<file path="src/rtl/interlaken_milestone_timer_if.sv">
// Readout port between the milestone timer and the latency-measurement logging path.
// The logger drives rd_en/rd_idx; the timer answers one cycle later with rd_valid/rd_data.
interface interlaken_milestone_timer_if #(
  parameter int CNT_W = 32
);
  logic             rd_en;
  logic [3:0]       rd_idx;
  logic             rd_valid;
  logic [CNT_W-1:0] rd_data;

  modport master (output rd_en, rd_idx, input rd_valid, rd_data);
  modport slave  (input rd_en, rd_idx, output rd_valid, rd_data);
endinterface

</file>
<file path="src/rtl/interlaken_milestone_timer.sv">
// Timestamps first rising edges of the loopback sequencer milestone flags and measures START->STOP latency.
// Optional ILKN_LAT_MINMAX_EN adds lat_min/lat_max/run_cnt statistics that survive clear.
module interlaken_milestone_timer #(
  parameter int NUM_EVT   = 9,
  parameter int CNT_W     = 32,
  parameter int START_IDX = 2,
  parameter int STOP_IDX  = 4
) (
  input  logic                       init_clk,
  input  logic                       clk_reset_n,
  input  logic [NUM_EVT-1:0]         evt_in,
  input  logic                       clear,
  interlaken_milestone_timer_if.slave rd_if,
  output logic [NUM_EVT-1:0]         evt_seen,
  output logic                       lat_valid,
  output logic [CNT_W-1:0]           lat_cycles,
  output logic                       lat_err,
  output logic                       order_err,
  output logic                       cnt_ovf
`ifdef ILKN_LAT_MINMAX_EN
  ,
  output logic [CNT_W-1:0]           lat_min,
  output logic [CNT_W-1:0]           lat_max,
  output logic [7:0]                 run_cnt
`endif
);

  // state      | meaning
  // IDLE       | waiting for milestone 0, counter parked at 0
  // RUN        | counter free-running (saturating), capturing first edges
  // WAIT_START | latency window not yet opened
  // WAIT_STOP  | START stamped, waiting for STOP
  // LAT_DONE   | lat_cycles valid until clear
  typedef enum logic {IDLE, RUN} run_state_e;
  typedef enum logic [1:0] {WAIT_START, WAIT_STOP, LAT_DONE} lat_state_e;

  localparam logic [CNT_W-1:0] CNT_MAX = '1;
  localparam logic [CNT_W-1:0] CNT_ONE = CNT_W'(1);

  run_state_e         run_q;
  lat_state_e         lat_q;
  logic [NUM_EVT-1:0] evt_q;
  logic [NUM_EVT-1:0] seen_q;
  logic [CNT_W-1:0]   cnt_q;
  logic [CNT_W-1:0]   ts_q [NUM_EVT];
  logic               lat_valid_q;
  logic [CNT_W-1:0]   lat_cycles_q;
  logic               lat_err_q;
  logic               order_err_q;
  logic               cnt_ovf_q;
  logic               rd_valid_q;
  logic [CNT_W-1:0]   rd_data_q;

  logic [NUM_EVT-1:0] rise;
  logic [NUM_EVT-1:0] cap_d;
  logic [CNT_W-1:0]   cnt_d;
  logic [CNT_W-1:0]   rd_sel_d;

  assign rise = evt_in & ~evt_q;

  always_comb begin
    cap_d = '0;
    cnt_d = cnt_q;
    if (run_q == IDLE) begin
      cap_d[0] = rise[0];
      if (rise[0]) cnt_d = CNT_ONE;
    end else begin
      cap_d = rise & ~seen_q;
      if (cnt_q != CNT_MAX) cnt_d = cnt_q + CNT_ONE;
    end
  end

  // Unseen or out-of-range indices read as 0; values are pre-capture for this cycle.
  always_comb begin
    rd_sel_d = '0;
    for (int i = 0; i < NUM_EVT; i++) begin
      if (rd_if.rd_idx == 4'(i) && seen_q[i]) rd_sel_d = ts_q[i];
    end
  end

  always_ff @(posedge init_clk or negedge clk_reset_n) begin
    if (!clk_reset_n) begin
      run_q        <= IDLE;
      lat_q        <= WAIT_START;
      evt_q        <= '0;
      seen_q       <= '0;
      cnt_q        <= '0;
      for (int i = 0; i < NUM_EVT; i++) ts_q[i] <= '0;
      lat_valid_q  <= 1'b0;
      lat_cycles_q <= '0;
      lat_err_q    <= 1'b0;
      order_err_q  <= 1'b0;
      cnt_ovf_q    <= 1'b0;
      rd_valid_q   <= 1'b0;
      rd_data_q    <= '0;
    end else begin
      evt_q      <= evt_in;
      rd_valid_q <= rd_if.rd_en;
      if (rd_if.rd_en) rd_data_q <= clear ? '0 : rd_sel_d;

      if (clear) begin
        run_q        <= IDLE;
        lat_q        <= WAIT_START;
        seen_q       <= '0;
        cnt_q        <= '0;
        for (int i = 0; i < NUM_EVT; i++) ts_q[i] <= '0;
        lat_valid_q  <= 1'b0;
        lat_cycles_q <= '0;
        lat_err_q    <= 1'b0;
        order_err_q  <= 1'b0;
        cnt_ovf_q    <= 1'b0;
      end else begin
        cnt_q  <= cnt_d;
        seen_q <= seen_q | cap_d;
        for (int i = 0; i < NUM_EVT; i++) begin
          if (cap_d[i]) ts_q[i] <= cnt_q;
        end

        if (run_q == IDLE) begin
          if (|rise[NUM_EVT-1:1]) order_err_q <= 1'b1;
          if (rise[0]) run_q <= RUN;
        end else if (cnt_q == CNT_MAX) begin
          cnt_ovf_q <= 1'b1;
        end

        case (lat_q)
          WAIT_START: begin
            if (cap_d[START_IDX]) begin
              if (cap_d[STOP_IDX]) begin
                lat_cycles_q <= '0;
                lat_valid_q  <= 1'b1;
                lat_q        <= LAT_DONE;
              end else begin
                lat_q <= WAIT_STOP;
              end
            end else if (cap_d[STOP_IDX]) begin
              lat_err_q <= 1'b1;
            end
          end
          WAIT_STOP: begin
            if (cap_d[STOP_IDX]) begin
              lat_cycles_q <= cnt_q - ts_q[START_IDX];
              lat_valid_q  <= 1'b1;
              lat_q        <= LAT_DONE;
            end
          end
          default: ;
        endcase
      end
    end
  end

  assign evt_seen       = seen_q;
  assign lat_valid      = lat_valid_q;
  assign lat_cycles     = lat_cycles_q;
  assign lat_err        = lat_err_q;
  assign order_err      = order_err_q;
  assign cnt_ovf        = cnt_ovf_q;
  assign rd_if.rd_valid = rd_valid_q;
  assign rd_if.rd_data  = rd_data_q;

`ifdef ILKN_LAT_MINMAX_EN
  logic             lat_valid_prev_q;
  logic [CNT_W-1:0] lat_min_q;
  logic [CNT_W-1:0] lat_max_q;
  logic [7:0]       run_cnt_q;

  // Statistics deliberately ignore clear so they accumulate across runs.
  always_ff @(posedge init_clk or negedge clk_reset_n) begin
    if (!clk_reset_n) begin
      lat_valid_prev_q <= 1'b0;
      lat_min_q        <= '1;
      lat_max_q        <= '0;
      run_cnt_q        <= '0;
    end else begin
      lat_valid_prev_q <= lat_valid_q;
      if (lat_valid_q && !lat_valid_prev_q) begin
        if (run_cnt_q == 8'd0 || lat_cycles_q < lat_min_q) lat_min_q <= lat_cycles_q;
        if (run_cnt_q == 8'd0 || lat_cycles_q > lat_max_q) lat_max_q <= lat_cycles_q;
        if (run_cnt_q != 8'hFF) run_cnt_q <= run_cnt_q + 8'd1;
      end
    end
  end

  assign lat_min = lat_min_q;
  assign lat_max = lat_max_q;
  assign run_cnt = run_cnt_q;
`endif

endmodule

</file>
<file path="src/flat_wrapper.sv">
// flat-port wrapper written by rule: the top's interface ports become plain ports
module interlaken_milestone_timer_flat 
#(
  parameter int NUM_EVT   = 9,
  parameter int CNT_W     = 32,
  parameter int START_IDX = 2,
  parameter int STOP_IDX  = 4
)
  (init_clk, clk_reset_n, evt_in, clear, evt_seen, lat_valid, lat_cycles, lat_err, order_err, cnt_ovf, rd_if_rd_en, rd_if_rd_idx, rd_if_rd_valid, rd_if_rd_data);
  interlaken_milestone_timer_if #(.CNT_W(CNT_W)) rd_if_i ();
  input  logic init_clk;
  input  logic clk_reset_n;
  input  logic [NUM_EVT-1:0] evt_in;
  input  logic clear;
  output logic [NUM_EVT-1:0] evt_seen;
  output logic lat_valid;
  output logic [CNT_W-1:0] lat_cycles;
  output logic lat_err;
  output logic order_err;
  output logic cnt_ovf;
  input wire logic [$bits(rd_if_i.rd_en)-1:0] rd_if_rd_en;
  input wire logic [$bits(rd_if_i.rd_idx)-1:0] rd_if_rd_idx;
  output wire logic [$bits(rd_if_i.rd_valid)-1:0] rd_if_rd_valid;
  output wire logic [$bits(rd_if_i.rd_data)-1:0] rd_if_rd_data;
  assign rd_if_i.rd_en = rd_if_rd_en;
  assign rd_if_i.rd_idx = rd_if_rd_idx;
  assign rd_if_rd_valid = rd_if_i.rd_valid;
  assign rd_if_rd_data = rd_if_i.rd_data;
  interlaken_milestone_timer #(.NUM_EVT(NUM_EVT), .CNT_W(CNT_W), .START_IDX(START_IDX), .STOP_IDX(STOP_IDX)) u_core (.init_clk(init_clk), .clk_reset_n(clk_reset_n), .evt_in(evt_in), .clear(clear), .rd_if(rd_if_i), .evt_seen(evt_seen), .lat_valid(lat_valid), .lat_cycles(lat_cycles), .lat_err(lat_err), .order_err(order_err), .cnt_ovf(cnt_ovf));
endmodule
</file>
<file path="config.mk">
export PLATFORM = asap7
export DESIGN_NAME = interlaken_milestone_timer_flat
export DESIGN_NICKNAME = d
export VERILOG_FILES = /design/src/rtl/interlaken_milestone_timer_if.sv /design/src/rtl/interlaken_milestone_timer.sv /design/src/flat_wrapper.sv
export SDC_FILE = /design/constraint.sdc
export NUM_CORES = 1
export LEC_CHECK = 0
export ABC_AREA = 1
export BUFFER_PORTS_ARGS = -buffer_cell BUFx2_ASAP7_75t_R
export CAP_MARGIN = 25
export CORE_MARGIN = 2.5
export CORE_UTILIZATION = 50
export CORNER = TC
export DETAILED_ROUTE_END_ITERATION = 6
export HOLD_SLACK_MARGIN = 3.0
export PLACE_DENSITY = 0.78
export SYNTH_ARGS = -nofsm -noshare
export SYNTH_HDL_FRONTEND = slang
export SYNTH_SLANG_ARGS = --single-unit
</file>
<file path="constraint.sdc">
# times in ps, capacitances in fF
create_clock -name init_clk -period 680 [get_ports init_clk]
set_input_delay 34 -clock init_clk [delete_from_list [all_inputs] [get_ports init_clk]]
set_output_delay 34 -clock init_clk [all_outputs]
set_load 1 [all_outputs]
</file>
==> metrics.md, run 1 <==
| Metric | Value |
|---|---|
| XOR/XNOR Fraction of Synth Area | 2.76% |
| WS Path Type | flop to flop |
| Pin count of the biggest net entering global routing | 129 |
| FF-to-FF End | u_core.lat_cycles[1] |
| FP Rows | 96 |
| # IOs | 95 |
| DRT Wirelength | around 9.4 mm |
| Cells on worst reg2reg path | 8 |
| DR vias/cell | about 8 |
| Rel. slew slack | -2.37% |
| Final Slew Violations | 19 |
| RSZ-0062 raised after global routing | no |
| Grt ovf | 0 |
| ANT cells | 0 |
| TritonRoute pass-1 iters | 6 |
| Hold path depth | 2 |
| Initial core utilization | around half |
| R2R setup slack | 109 ps |
| PortBufs | 94 |
| Final Critical Period | about 570 ps |
| Global-route wire length before repair | between 10 and 15 mm |
| CTS tree | built |
| Root Driver | BUFx8 |
| Gate Count Post-Synth | about 2,500 |
| Register bit total from synthesis | between 400 and 500 |
| Setup bufs post-CTS | 0 |
| Pre-CTS setup slack | about 130 ps |
| CTS max path bufs | 3 |
| Critical path arrival | around 650 ps |
| Share of layout cells above drive strength 1 | about an eighth |
| Failing checks | slew limit |
| Max Cap Viol | 0 |
| Max IR drop VDD | between 0.0015 and 0.002 V |
| CTS sink count | 410 |
| Worst Setup Start Kind | flop |
| LEAKAGE | a little under 300 nW |
| Largest family of logic cells by synthesized area | compound AO/OA/AOI/OAI gates |
| Fin area | between 300 and 400 um^2 |
| Max FO, Critical Path | 30 |
| Most frequent cells in the layout | 410 x DFFASRHQNx1, 410 x TIEHIx1, 405 x INVx1, 224 x OAI21x1, 215 x AO21x1 |
| Worst-Margin Slew | around 330 ps |
| Post-synthesis adder-cell area fraction | 0.136% |
| GRT Util Overall | a little under an eighth |
| Final setup violation count | 0 |
| Vias in the first global route | about 22,000 |
| DRC | 0 |
| Setup ws final | 109 ps |
| Distinct cells, synth | 36 |
| Required @ worst endpoint | roughly 760 ps |
| P&R area growth vs syn | 10.3% |
| Placer Congestion | between 0.6 and 0.7 |
| Cts bufs inserted | 23 |
| Compound-Gate Fraction of Synth Area | between 20% and 30% |
| Syn. warnings | 1 |
| H-tree depth | 1 |
| Final Hold Vio Count | 0 |
| Layout net count | ~3,000 |
| Skew-Pair Late Insertion Delay | around 99 ps |
| Reg-to-reg critical path startpoint | u_core.run_q |
| Worst clock skew | 12.0 ps |
| Detailed Place HPWL | between 6 and 7 mm |
| DR iter-0 viols | between 500 and 600 |
| Placed cell area | around 360 um^2 |
| Die width | just over 30 um |
| Fin crit share | a little over four fifths |
| Synthesized cell area | around 340 um^2 |
| Avg WL per Cell | 2.95 um |
| Pwr/cell area | 2820 mW/mm^2 |
| Fin util | 55.8% |
| Worst Hold End | u_core.rd_if.rd_valid |
| Die Span Y | about 31 um |
| Sequential area share after synthesis | 45.4% |
| Setup crit end kind | flop |
| Simple-Gate Fraction of Synth Area | between 20% and 30% |
| Detailed-route via count | around 26,000 |
| Fmax | approximately 1800 MHz |
| Routed Antenna Nets | 0 |
| Hold path startpoint | rd_if_rd_en |
| Filler cells | between 3,000 and 4,000 |
| Clock transition at path regs | about 16 ps |
| Hold/Removal Path Class | input pin to flop |
| Placeable Area | 676 um^2 |
| Avg Inst Size Synth | around 0.14 um^2 |
| Status | finished with violations |
| Die area | around 970 um^2 |
| Post-Route Setup TNS | 0 ps |
==> state kept, by name (all words and copies together), names as in the netlist <==
name / flops
u_core.cnt_ovf: 1
u_core.cnt_q: 32
u_core.evt_q: 9
u_core.evt_seen: 9
u_core.lat_cycles: 32
u_core.lat_err: 1
u_core.lat_q: 2
u_core.lat_valid: 1
u_core.order_err: 1
u_core.rd_if.rd_data: 32
u_core.rd_if.rd_valid: 1
u_core.run_q: 1
u_core.ts_q: 288
==> what timing repair did <==
action | in CTS | in global routing
setup endpoints to repair | 0 | 0
hold buffers | 44 | 0
hold endpoints to repair | 100 | 0
==> metrics by stage <==
stage / hold WS [ps] / power (W) / std cells
2_1_floorplan: 12.8 / 0.000518 / 2909
3_3_place_gp: 41.6 / 0.000544 / 3112
3_5_place_dp: 41.6 / 0.000545 / 3112
4_1_cts: 5.03 / 0.00106 / 3194
5_1_grt: 4.13 / 0.00109 / 3195
6_report: 4.65 / 0.00106 / 3195
==> worst max path at each step <==
| stage | endpoint | startpoint | slack (ps) | cells past startpoint |
|---|---|---|---|---|
| 2_1_floorplan | u_core.cnt_q[23] | u_core.cnt_q[15] | 320 | 8 |
| 3_3_place_gp | u_core.lat_cycles[0] | u_core.run_q | 146 | 8 |
| 3_5_place_dp | u_core.lat_cycles[1] | u_core.run_q | 131 | 8 |
| 4_1_cts | u_core.lat_cycles[1] | u_core.run_q | 126 | 8 |
| 5_1_grt | u_core.lat_cycles[1] | u_core.run_q | 98 | 8 |
| 6_report | u_core.lat_cycles[1] | u_core.run_q | 109 | 8 |
==> Yosys cell counts (all sizes together) <==
master	n	area [um^2]
DFFASRHQN	410	155
AOI22	5	0.729
OA21	15	1.53
OR3	103	9.01
NOR2	197	17.4
OAI21	224	26.1
AND3	183	16.0
NAND3	17	2.86
AND2	100	8.75
OAI22	38	5.54
OR4	20	2.04
AND4	5	0.510
NAND2	152	13.4
BUF	154	11.9
AO22	75	9.84
INV	411	18.1
NOR3	18	2.89
AO21	215	18.8
AOI21	57	6.65
OR2	1	0.0875
AO221	19	2.77
XNOR2	13	2.08
XOR2	46	7.38
MAJ	2	0.262
AND5	2	0.233
TIEHI	1	0.0437
FA	1	0.204
AO32	16	1.87
==> per-layer routing <==
metal  GRT usage [%]  share of wire, %  routed length, um
M6                 0             0.021                  2
M2              25.3                30               2830
M5              2.02               2.9                273
M4              3.20                16               1540
M3              24.4                51               4790
M7                 0             0.032                  3
==> layout make-up <==
class / count / area (um^2) / share of cell area, %
clock inverters: 5 / 0.467 / 0.124
flip-flops and latches: 410 / 155 / 41.2
inverters: 411 / 18.1 / 4.80
clock buffers: 33 / 8.63 / 2.29
repair buffers: 161 / 13.0 / 3.45
multi-input cells: 1524 / 157 / 41.6
tie cells: 410 / 17.9 / 4.75
well taps: 241 / 7.03 / 1.86
==> power by group <==
group,internal [W],switching (W),total (W),leakage [nW]
sequential,0.000398,0.00000582,0.000404,58.0
clock,0.000269,0.000252,0.000521,13.9
combinational,0.0000285,0.000110,0.000139,216
total,0.000695,0.000369,0.00106,288
==> logic make-up (layout without fill, tap and decap cells) <==
family                   after synthesis  in the layout
other                                  1            410
buffers and inverters                565            610
AND/OR/NAND/NOR                      798            798
XOR/XNOR                              59             59
adder cells (fa/ha/maj)                3              3
AO/OA/AOI/OAI                        664            664
flip-flops                           410            410
==> worst max-delay path, stage by stage, from the launching register on <==
cell	delay, ps
DFFASRHQNx1	98
INVx3	28
AND3x1	70
NAND2x2	38
AND2x2	67
AOI21x1	42
OAI21x1	78
NOR2x2	85
OAI22x1	28
(Power assumes the default switching activity.)
==> inputs of run 2 (changes only) <==
==> constraint.sdc (replaced) <==
# times in ps, capacitances in fF
create_clock -name init_clk -period 583 [get_ports init_clk]
set_input_delay 29.15 -clock init_clk [delete_from_list [all_inputs] [get_ports init_clk]]
set_output_delay 29.15 -clock init_clk [all_outputs]
set_load 1 [all_outputs]
==> metrics.md, run 2 (same netlist as run 1, synthesis figures left out) <==
| Metric | Value |
|---|---|
| Routing usage on M2 | 25.3% (about the same) |
| Setup crit end kind | flop |
| Clock transition at path regs | 17 ps (about the same) |
| CTS hold repair buffers | 47 (+6.8%) |
| Worst-Margin Slew | 254 ps (-73.1 ps) |
| Root Driver | BUFx8 |
| TritonRoute pass-1 iters | 4 (-2) |
| Slowest Stage Delay on Critical Path | 68 ps (-30 ps) |
| Setup bufs post-CTS | 0 (unchanged) |
| Pre-CTS setup slack | 145 ps (+14.4 ps) |
| Routing usage on M4 | 3.70% (+0.49 points) |
| Max Cap Viol | 0 (unchanged) |
| Die width | 31.2 um (unchanged) |
| Final Hold Vio Count | 0 (unchanged) |
| Layout net count | 2,985 (+0.88%) |
| Cts bufs inserted | 24 (+4.3%) |
| Die area | 972 um^2 (unchanged) |
| Global-route wire length before repair | 13.7 mm (-0.47%) |
| PortBufs | 94 (unchanged) |
| CP cell instances | INVx3 -> AND3x1 -> NAND2x2 -> AND2x2 -> AOI21x1 -> OAI21x1 -> BUFx3 -> NOR2x2 -> OAI22x1 |
| Required @ worst endpoint | 649 ps (-114 ps) |
| Share of layout cells above drive strength 1 | 14.0% (+0.87 points) |
| Fin crit share | 79.6% (-4.3 points) |
| Crit-path slowest cell | DFFASRHQNx1 |
| Pin count of the biggest net entering global routing | 110 (-15%) |
| Worst Setup Start Kind | flop |
| Max FFs per register | 288 (unchanged) |
| Grt ovf | 0 (unchanged) |
| Skew-Pair Late Insertion Delay | 99 ps (about the same) |
| GRT Util Overall | 11.2% (-0.11 points) |
| ANT cells | 0 (unchanged) |
| P&R area growth vs syn | 11.0% |
| H-tree depth | 1 (unchanged) |
| Final Critical Period | 464 ps (-107 ps) |
| CTS sink count | 410 (unchanged) |
| Fin area | 380 um^2 (+0.69%) |
| Post-Route Setup TNS | 0 ps (unchanged) |
| Setup ws final | 119 ps (+9.71 ps) |
| Final Slew Violations | 0 (-19) |
| Rel. slew slack | 20.5% (+23 points) |
| GRT busiest layer | M2 |
| Detailed-route via count | 25,705 (+0.48%) |
| DR iter-0 viols | 740 (+38%) |
| Fmax | 2150 MHz (+23%) |
| Initial core utilization | 50.6% (unchanged) |
| Pwr/cell area | 3370 mW/mm^2 (+19%) |
| DRC | 0 (unchanged) |
| Hold path depth | 5 (+3) |
| Hold/Removal Path Class | input pin to flop |
| Pwr Total | 0.00128 W (+20%) |
| DRT Wirelength | 9.36 mm (-0.85%) |
| Hold WS | 5.12 ps (+0.477 ps) |
| # IOs | 95 (unchanged) |
| RSZ-0062 raised after global routing | no |
| Vias in the first global route | 22,481 (+0.63%) |
| R2R setup slack | 119 ps (+10 ps) |
| LEAKAGE | 292 nW (+1.4%) |
| Die Span Y | 31.2 um (unchanged) |
| FP Rows | 96 (unchanged) |
| WS Path Type | flop to flop |
| Placer Congestion | 0.653 (+6.6%) |
| Max FO, Critical Path | 18 (-40%) |
| Final setup violation count | 0 (unchanged) |
| CTS tree | built |
| Most flop-heavy register | u_core.ts_q |
| Max IR drop VDD | 0.00200 V (+18%) |
| Placed cell area | 367 um^2 (+0.54%) |
| Status | finished, final reports clean |
| Avg WL per Cell | 2.90 um (-1.8%) |
| DR vias/cell | 7.97 (-0.46%) |
| M3 Resource Use GR | 23.4% (-0.97 points) |
| Placeable Area | 676 um^2 (unchanged) |
| Critical path arrival | 530 ps (-124 ps) |
| Worst clock skew | 11.1 ps (-0.875 ps) |
| CTS max path bufs | 3 (unchanged) |
| Detailed Place HPWL | 6.64 mm (-0.94%) |
| Routed Antenna Nets | 0 (unchanged) |
| Cells on worst reg2reg path | 9 (+1) |
| Most frequent cells in the layout | 410 x DFFASRHQNx1, 410 x TIEHIx1, 405 x INVx1, 224 x OAI21x1, 215 x AO21x1 |
-- run 2: changes by cell type in the layout (fill, tap and decap cells not counted), sizes merged --
cell	previous run	this run
INV	416	417
BUF	194	223
-- run 2: metrics by stage --
| step | utilization, % | instances |
|---|---|---|
| final | 56.2 | 3225 |
| after global routing | 56.2 | 3225 |
| after CTS | 56.2 | 3225 |
| after detailed placement | 54.2 | 3135 |
| after global placement | 54.2 | 3135 |
| after floorplan | - | 2909 |
-- run 2: final timing paths --
path,end,startpoint
setup / recovery,u_core.lat_cycles[8],u_core.run_q
hold / removal,u_core.evt_q[2],evt_in[2]
setup reg to reg,u_core.lat_cycles[8],u_core.run_q
hold reg to reg,u_core.lat_cycles[6],u_core.lat_cycles[6]
max in group asynchronous,u_core.ts_q[120],clk_reset_n
min in group asynchronous,u_core.ts_q[26],clk_reset_n
-- run 2: critical path: cells and delay by family (launching register included) --
| kind | cells | cell delay [ps] |
|---|---|---|
| AOI/OAI and AO/OA | 3 | 71 |
| and+or+nand+nor | 4 | 213 |
| DFF | 1 | 68 |
| buffers and inverters | 2 | 61 |
-- run 2: routing by layer --
layer  up-vias  wire length (um)
M1        8701                 -
M2       14094              2800
M3        2598              4650
M4         291              1560
M5          21               313
M6           0                37
M7           -                 0
-- run 2: area by class of cell --
class                      instances  area, um^2
clock buffer                      37        9.46
clock inverter                     6       0.496
fill                            3464         296
inverter                         411        18.1
multi-input combinational       1524         157
sequential                       410         155
tap                              241        7.03
tie                              410        17.9
timing repair buffer             186        14.8
-- run 2: report_power, final --
part	internal (W)	switching, W
clock network	0.000341	0.000300
logic	0.0000361	0.000133
registers	0.000464	0.00000585
total	0.000841	0.000438
==> inputs of run 3 (changes only) <==
--- a/config.mk
+++ b/config.mk
@@ -13,7 +13,7 @@
 export CORNER = TC
 export DETAILED_ROUTE_END_ITERATION = 6
 export HOLD_SLACK_MARGIN = 3.0
-export PLACE_DENSITY = 0.78
+export PLACE_DENSITY = 0.8
 export SYNTH_ARGS = -nofsm -noshare
 export SYNTH_HDL_FRONTEND = slang
 export SYNTH_SLANG_ARGS = --single-unit
==> constraint.sdc (replaced) <==
# times in ps, capacitances in fF
create_clock -name init_clk -period 410 [get_ports init_clk]
set_input_delay 20.5 -clock init_clk [delete_from_list [all_inputs] [get_ports init_clk]]
set_output_delay 20.5 -clock init_clk [all_outputs]
set_load 1 [all_outputs]
==> metrics.md, run 3 (same netlist as run 1, synthesis figures left out) <==
| Metric | Value |
|---|---|
| Status | finished, final reports clean |
| Pre-CTS setup slack | 44.3 ps (-101 ps) |
| Fmax | 2620 MHz (+21%) |
| Part of the power in registers | 37.7% (+1.0 points) |
| Worst clock skew | 12.8 ps (+1.68 ps) |
| Rel. slew slack | 33.2% (+13 points) |
| Logic gate share of total power | 14.1% (+0.9 points) |
| Grt ovf | 0 (unchanged) |
| Max FFs per register | 288 (unchanged) |
| Fin crit share | 93.2% (+14 points) |
| TritonRoute pass-1 iters | 5 (+1) |
| CP cell instances | INVx2 -> AND3x1 -> AND3x1 -> NAND3x1 -> OAI21x1 -> NAND2x2 -> OAI21x1 |
| Most flop-heavy register | u_core.ts_q |
| ANT cells | 0 (unchanged) |
| Max Cap Viol | 0 (unchanged) |
| Root Driver | BUFx8 |
| Routing usage on M2 | 25.0% (-0.29 points) |
| Cells on worst reg2reg path | 7 (-2) |
| Final Hold Vio Count | 0 (unchanged) |
| Switching power share of the total | 36.4% (+2.1 points) |
| Die area | 972 um^2 (unchanged) |
| Slowest Stage Delay on Critical Path | 87 ps (+19 ps) |
| WS Path Type | flop to flop |
| GRT busiest layer | M2 |
| P_int | 0.00113 W (+34%) |
| M4 routed WL | 1.63 mm (+4.3%) |
| Final Critical Period | 382 ps (-82.1 ps) |
| M3 Resource Use GR | 23.7% (+0.30 points) |
| Routed Antenna Nets | 0 (unchanged) |
| LEAKAGE | 300 nW (+2.6%) |
| Avg WL per Cell | 2.86 um (-1.5%) |
| Detailed Place HPWL | 6.74 mm (+1.6%) |
| DRT Wirelength | 9.38 mm (+0.15%) |
| DR vias/cell | 7.88 (-1.2%) |
| FP Rows | 96 (unchanged) |
| Critical path arrival | 453 ps (-77 ps) |
| Layout net count | 3,040 (+1.8%) |
| Max FO, Critical Path | 16 (-2) |
| Setup ws final | 27.8 ps (-90.9 ps) |
| Required @ worst endpoint | 481 ps (-168 ps) |
| Crit path buf inv count | 1 (-1) |
| Worst-Margin Slew | 214 ps (-40.6 ps) |
| Final Slew Violations | 0 (unchanged) |
| Crit-path slowest cell | DFFASRHQNx1 |
| PortBufs | 94 (unchanged) |
| # IOs | 95 (unchanged) |
| DRC | 0 (unchanged) |
| CTS sink count | 410 (unchanged) |
| Placer Congestion | 0.660 (+1.1%) |
| Hold/Removal Path Class | input pin to asynchronous set/reset pin |
| Final setup violation count | 0 (unchanged) |
| DRT M2 WL | 2.73 mm (-2.4%) |
| Top cell family by delay on the critical path | simple AND/OR/NAND/NOR gates |
| Critical Path Source | u_core.cnt_q[27] |
| RSZ-0062 raised after global routing | no |
| Skew-Pair Late Insertion Delay | 101 ps (about the same) |
| Post-Route Setup TNS | 0 ps (unchanged) |
| Pwr/cell area | 4610 mW/mm^2 (+37%) |
| Initial core utilization | 50.6% (unchanged) |
| Die Span Y | 31.2 um (unchanged) |
| Switch Pwr | 0.000644 W (+47%) |
| Share of layout cells above drive strength 1 | 15.5% (+1.6 points) |
| Fin util | 56.8% (+0.60 points) |
| Clock transition at path regs | 20 ps (+3 ps) |
| Most frequent cells in the layout | 410 x DFFASRHQNx1, 410 x TIEHIx1, 405 x INVx1, 224 x OAI21x1, 215 x AO21x1 |
| Max IR drop VDD | 0.00302 V (+51%) |
| Die width | 31.2 um (unchanged) |
| Routing usage on M4 | 3.74% (+0.040 points) |
| P&R area growth vs syn | 12.2% |
| Setup crit end kind | flop |
| Vias in the first global route | 22,663 (+0.81%) |
| Total stage count of the critical path | 7 (-2) |
| Detailed-route via count | 25,841 (+0.53%) |
| Global-route wire length before repair | 13.7 mm (+0.37%) |
| DR iter-0 viols | 724 (-2.2%) |
| GRT Util Overall | 11.3% (+0.062 points) |
| Placeable Area | 676 um^2 (unchanged) |
| Pin count of the biggest net entering global routing | 96 (-13%) |
| CTS tree | built |
| H-tree depth | 1 (unchanged) |
| M3 wire length | 4.69 mm (+0.84%) |
| Cts bufs inserted | 23 (-4.2%) |
| Reg-to-reg critical path startpoint | u_core.cnt_q[27] |
| Worst Setup Start Kind | flop |
| Clock share of power | 48.2% (-1.9 points) |
| Setup bufs post-CTS | 0 (unchanged) |
| CTS max path bufs | 3 (unchanged) |
run 3: cell types whose count changed in the layout (fill, tap and decap cells not counted), sizes merged:
| cell | delta |
|---|---|
| INV | +9 |
| BUF | +46 |
run 3: layout make-up:
class,instances,area (um^2)
Fill cell,3347,292
Tap cell,241,7.03
Inverter,411,18.1
Clock buffer,27,7.57
Multi-Input combinational cell,1524,157
Tie cell,410,17.9
Timing Repair Buffer,242,19.8
Sequential cell,410,155
Clock inverter,15,1.44
run 3: worst reg2reg max path, stage delays in order (launching register included):
cell	delay, ps
DFFASRHQNx1	87
INVx2	37
AND3x1	39
AND3x1	41
NAND3x1	20
OAI21x1	46
NAND2x2	55
OAI21x1	31
run 3: repair_timing:
item,4_1_cts,5_1_grt
endpoints found under the setup margin,0,0
endpoints found under the hold margin,168,0
hold buffers,57,0
run 3: layer usage:
metal  vias to the layer above  share of wire (%)
M1                        8811                  -
M2                       14156                 29
M3                        2616                 50
M4                         248                 17
M5                          10                3.4
M6                           0              0.053
M7                           -                  0
run 3: final timing paths:
| path | endpoint | slack [ps] |
|---|---|---|
| worst min register to register | u_core.lat_cycles[1] | 56 |
| worst min-delay path | u_core.ts_q[65] | 3 |
| worst max register to register | u_core.cnt_q[9] | 28 |
| worst max-delay path | u_core.cnt_q[9] | 28 |
| min in group init_clk | u_core.evt_q[8] | 11 |
| max in group asynchronous | u_core.rd_if.rd_data[15] | 318 |
run 3: power groups by stage:
stage | Clock (W) | Sequential, W | Combinational, W
after floorplan | 0 | 0.000683 | 0.000176
after global placement | 0 | 0.000685 | 0.000232
after detailed placement | 0 | 0.000685 | 0.000234
after CTS | 0.000851 | 0.000668 | 0.000244
after global routing | 0.000884 | 0.000666 | 0.000260
final | 0.000853 | 0.000667 | 0.000250
run 3: through the flow:
stage                     total power [W]  hold slack [ps]  std cells  instance area (um^2)
after global placement           0.000917             28.1       3181                   371
after detailed placement         0.000919             28.1       3181                   371
final                             0.00177             3.42       3280                   384
after floorplan                  0.000859           -0.663       2909                   360
after global routing              0.00181             8.26       3280                   384
after CTS                         0.00176             3.87       3280                   384
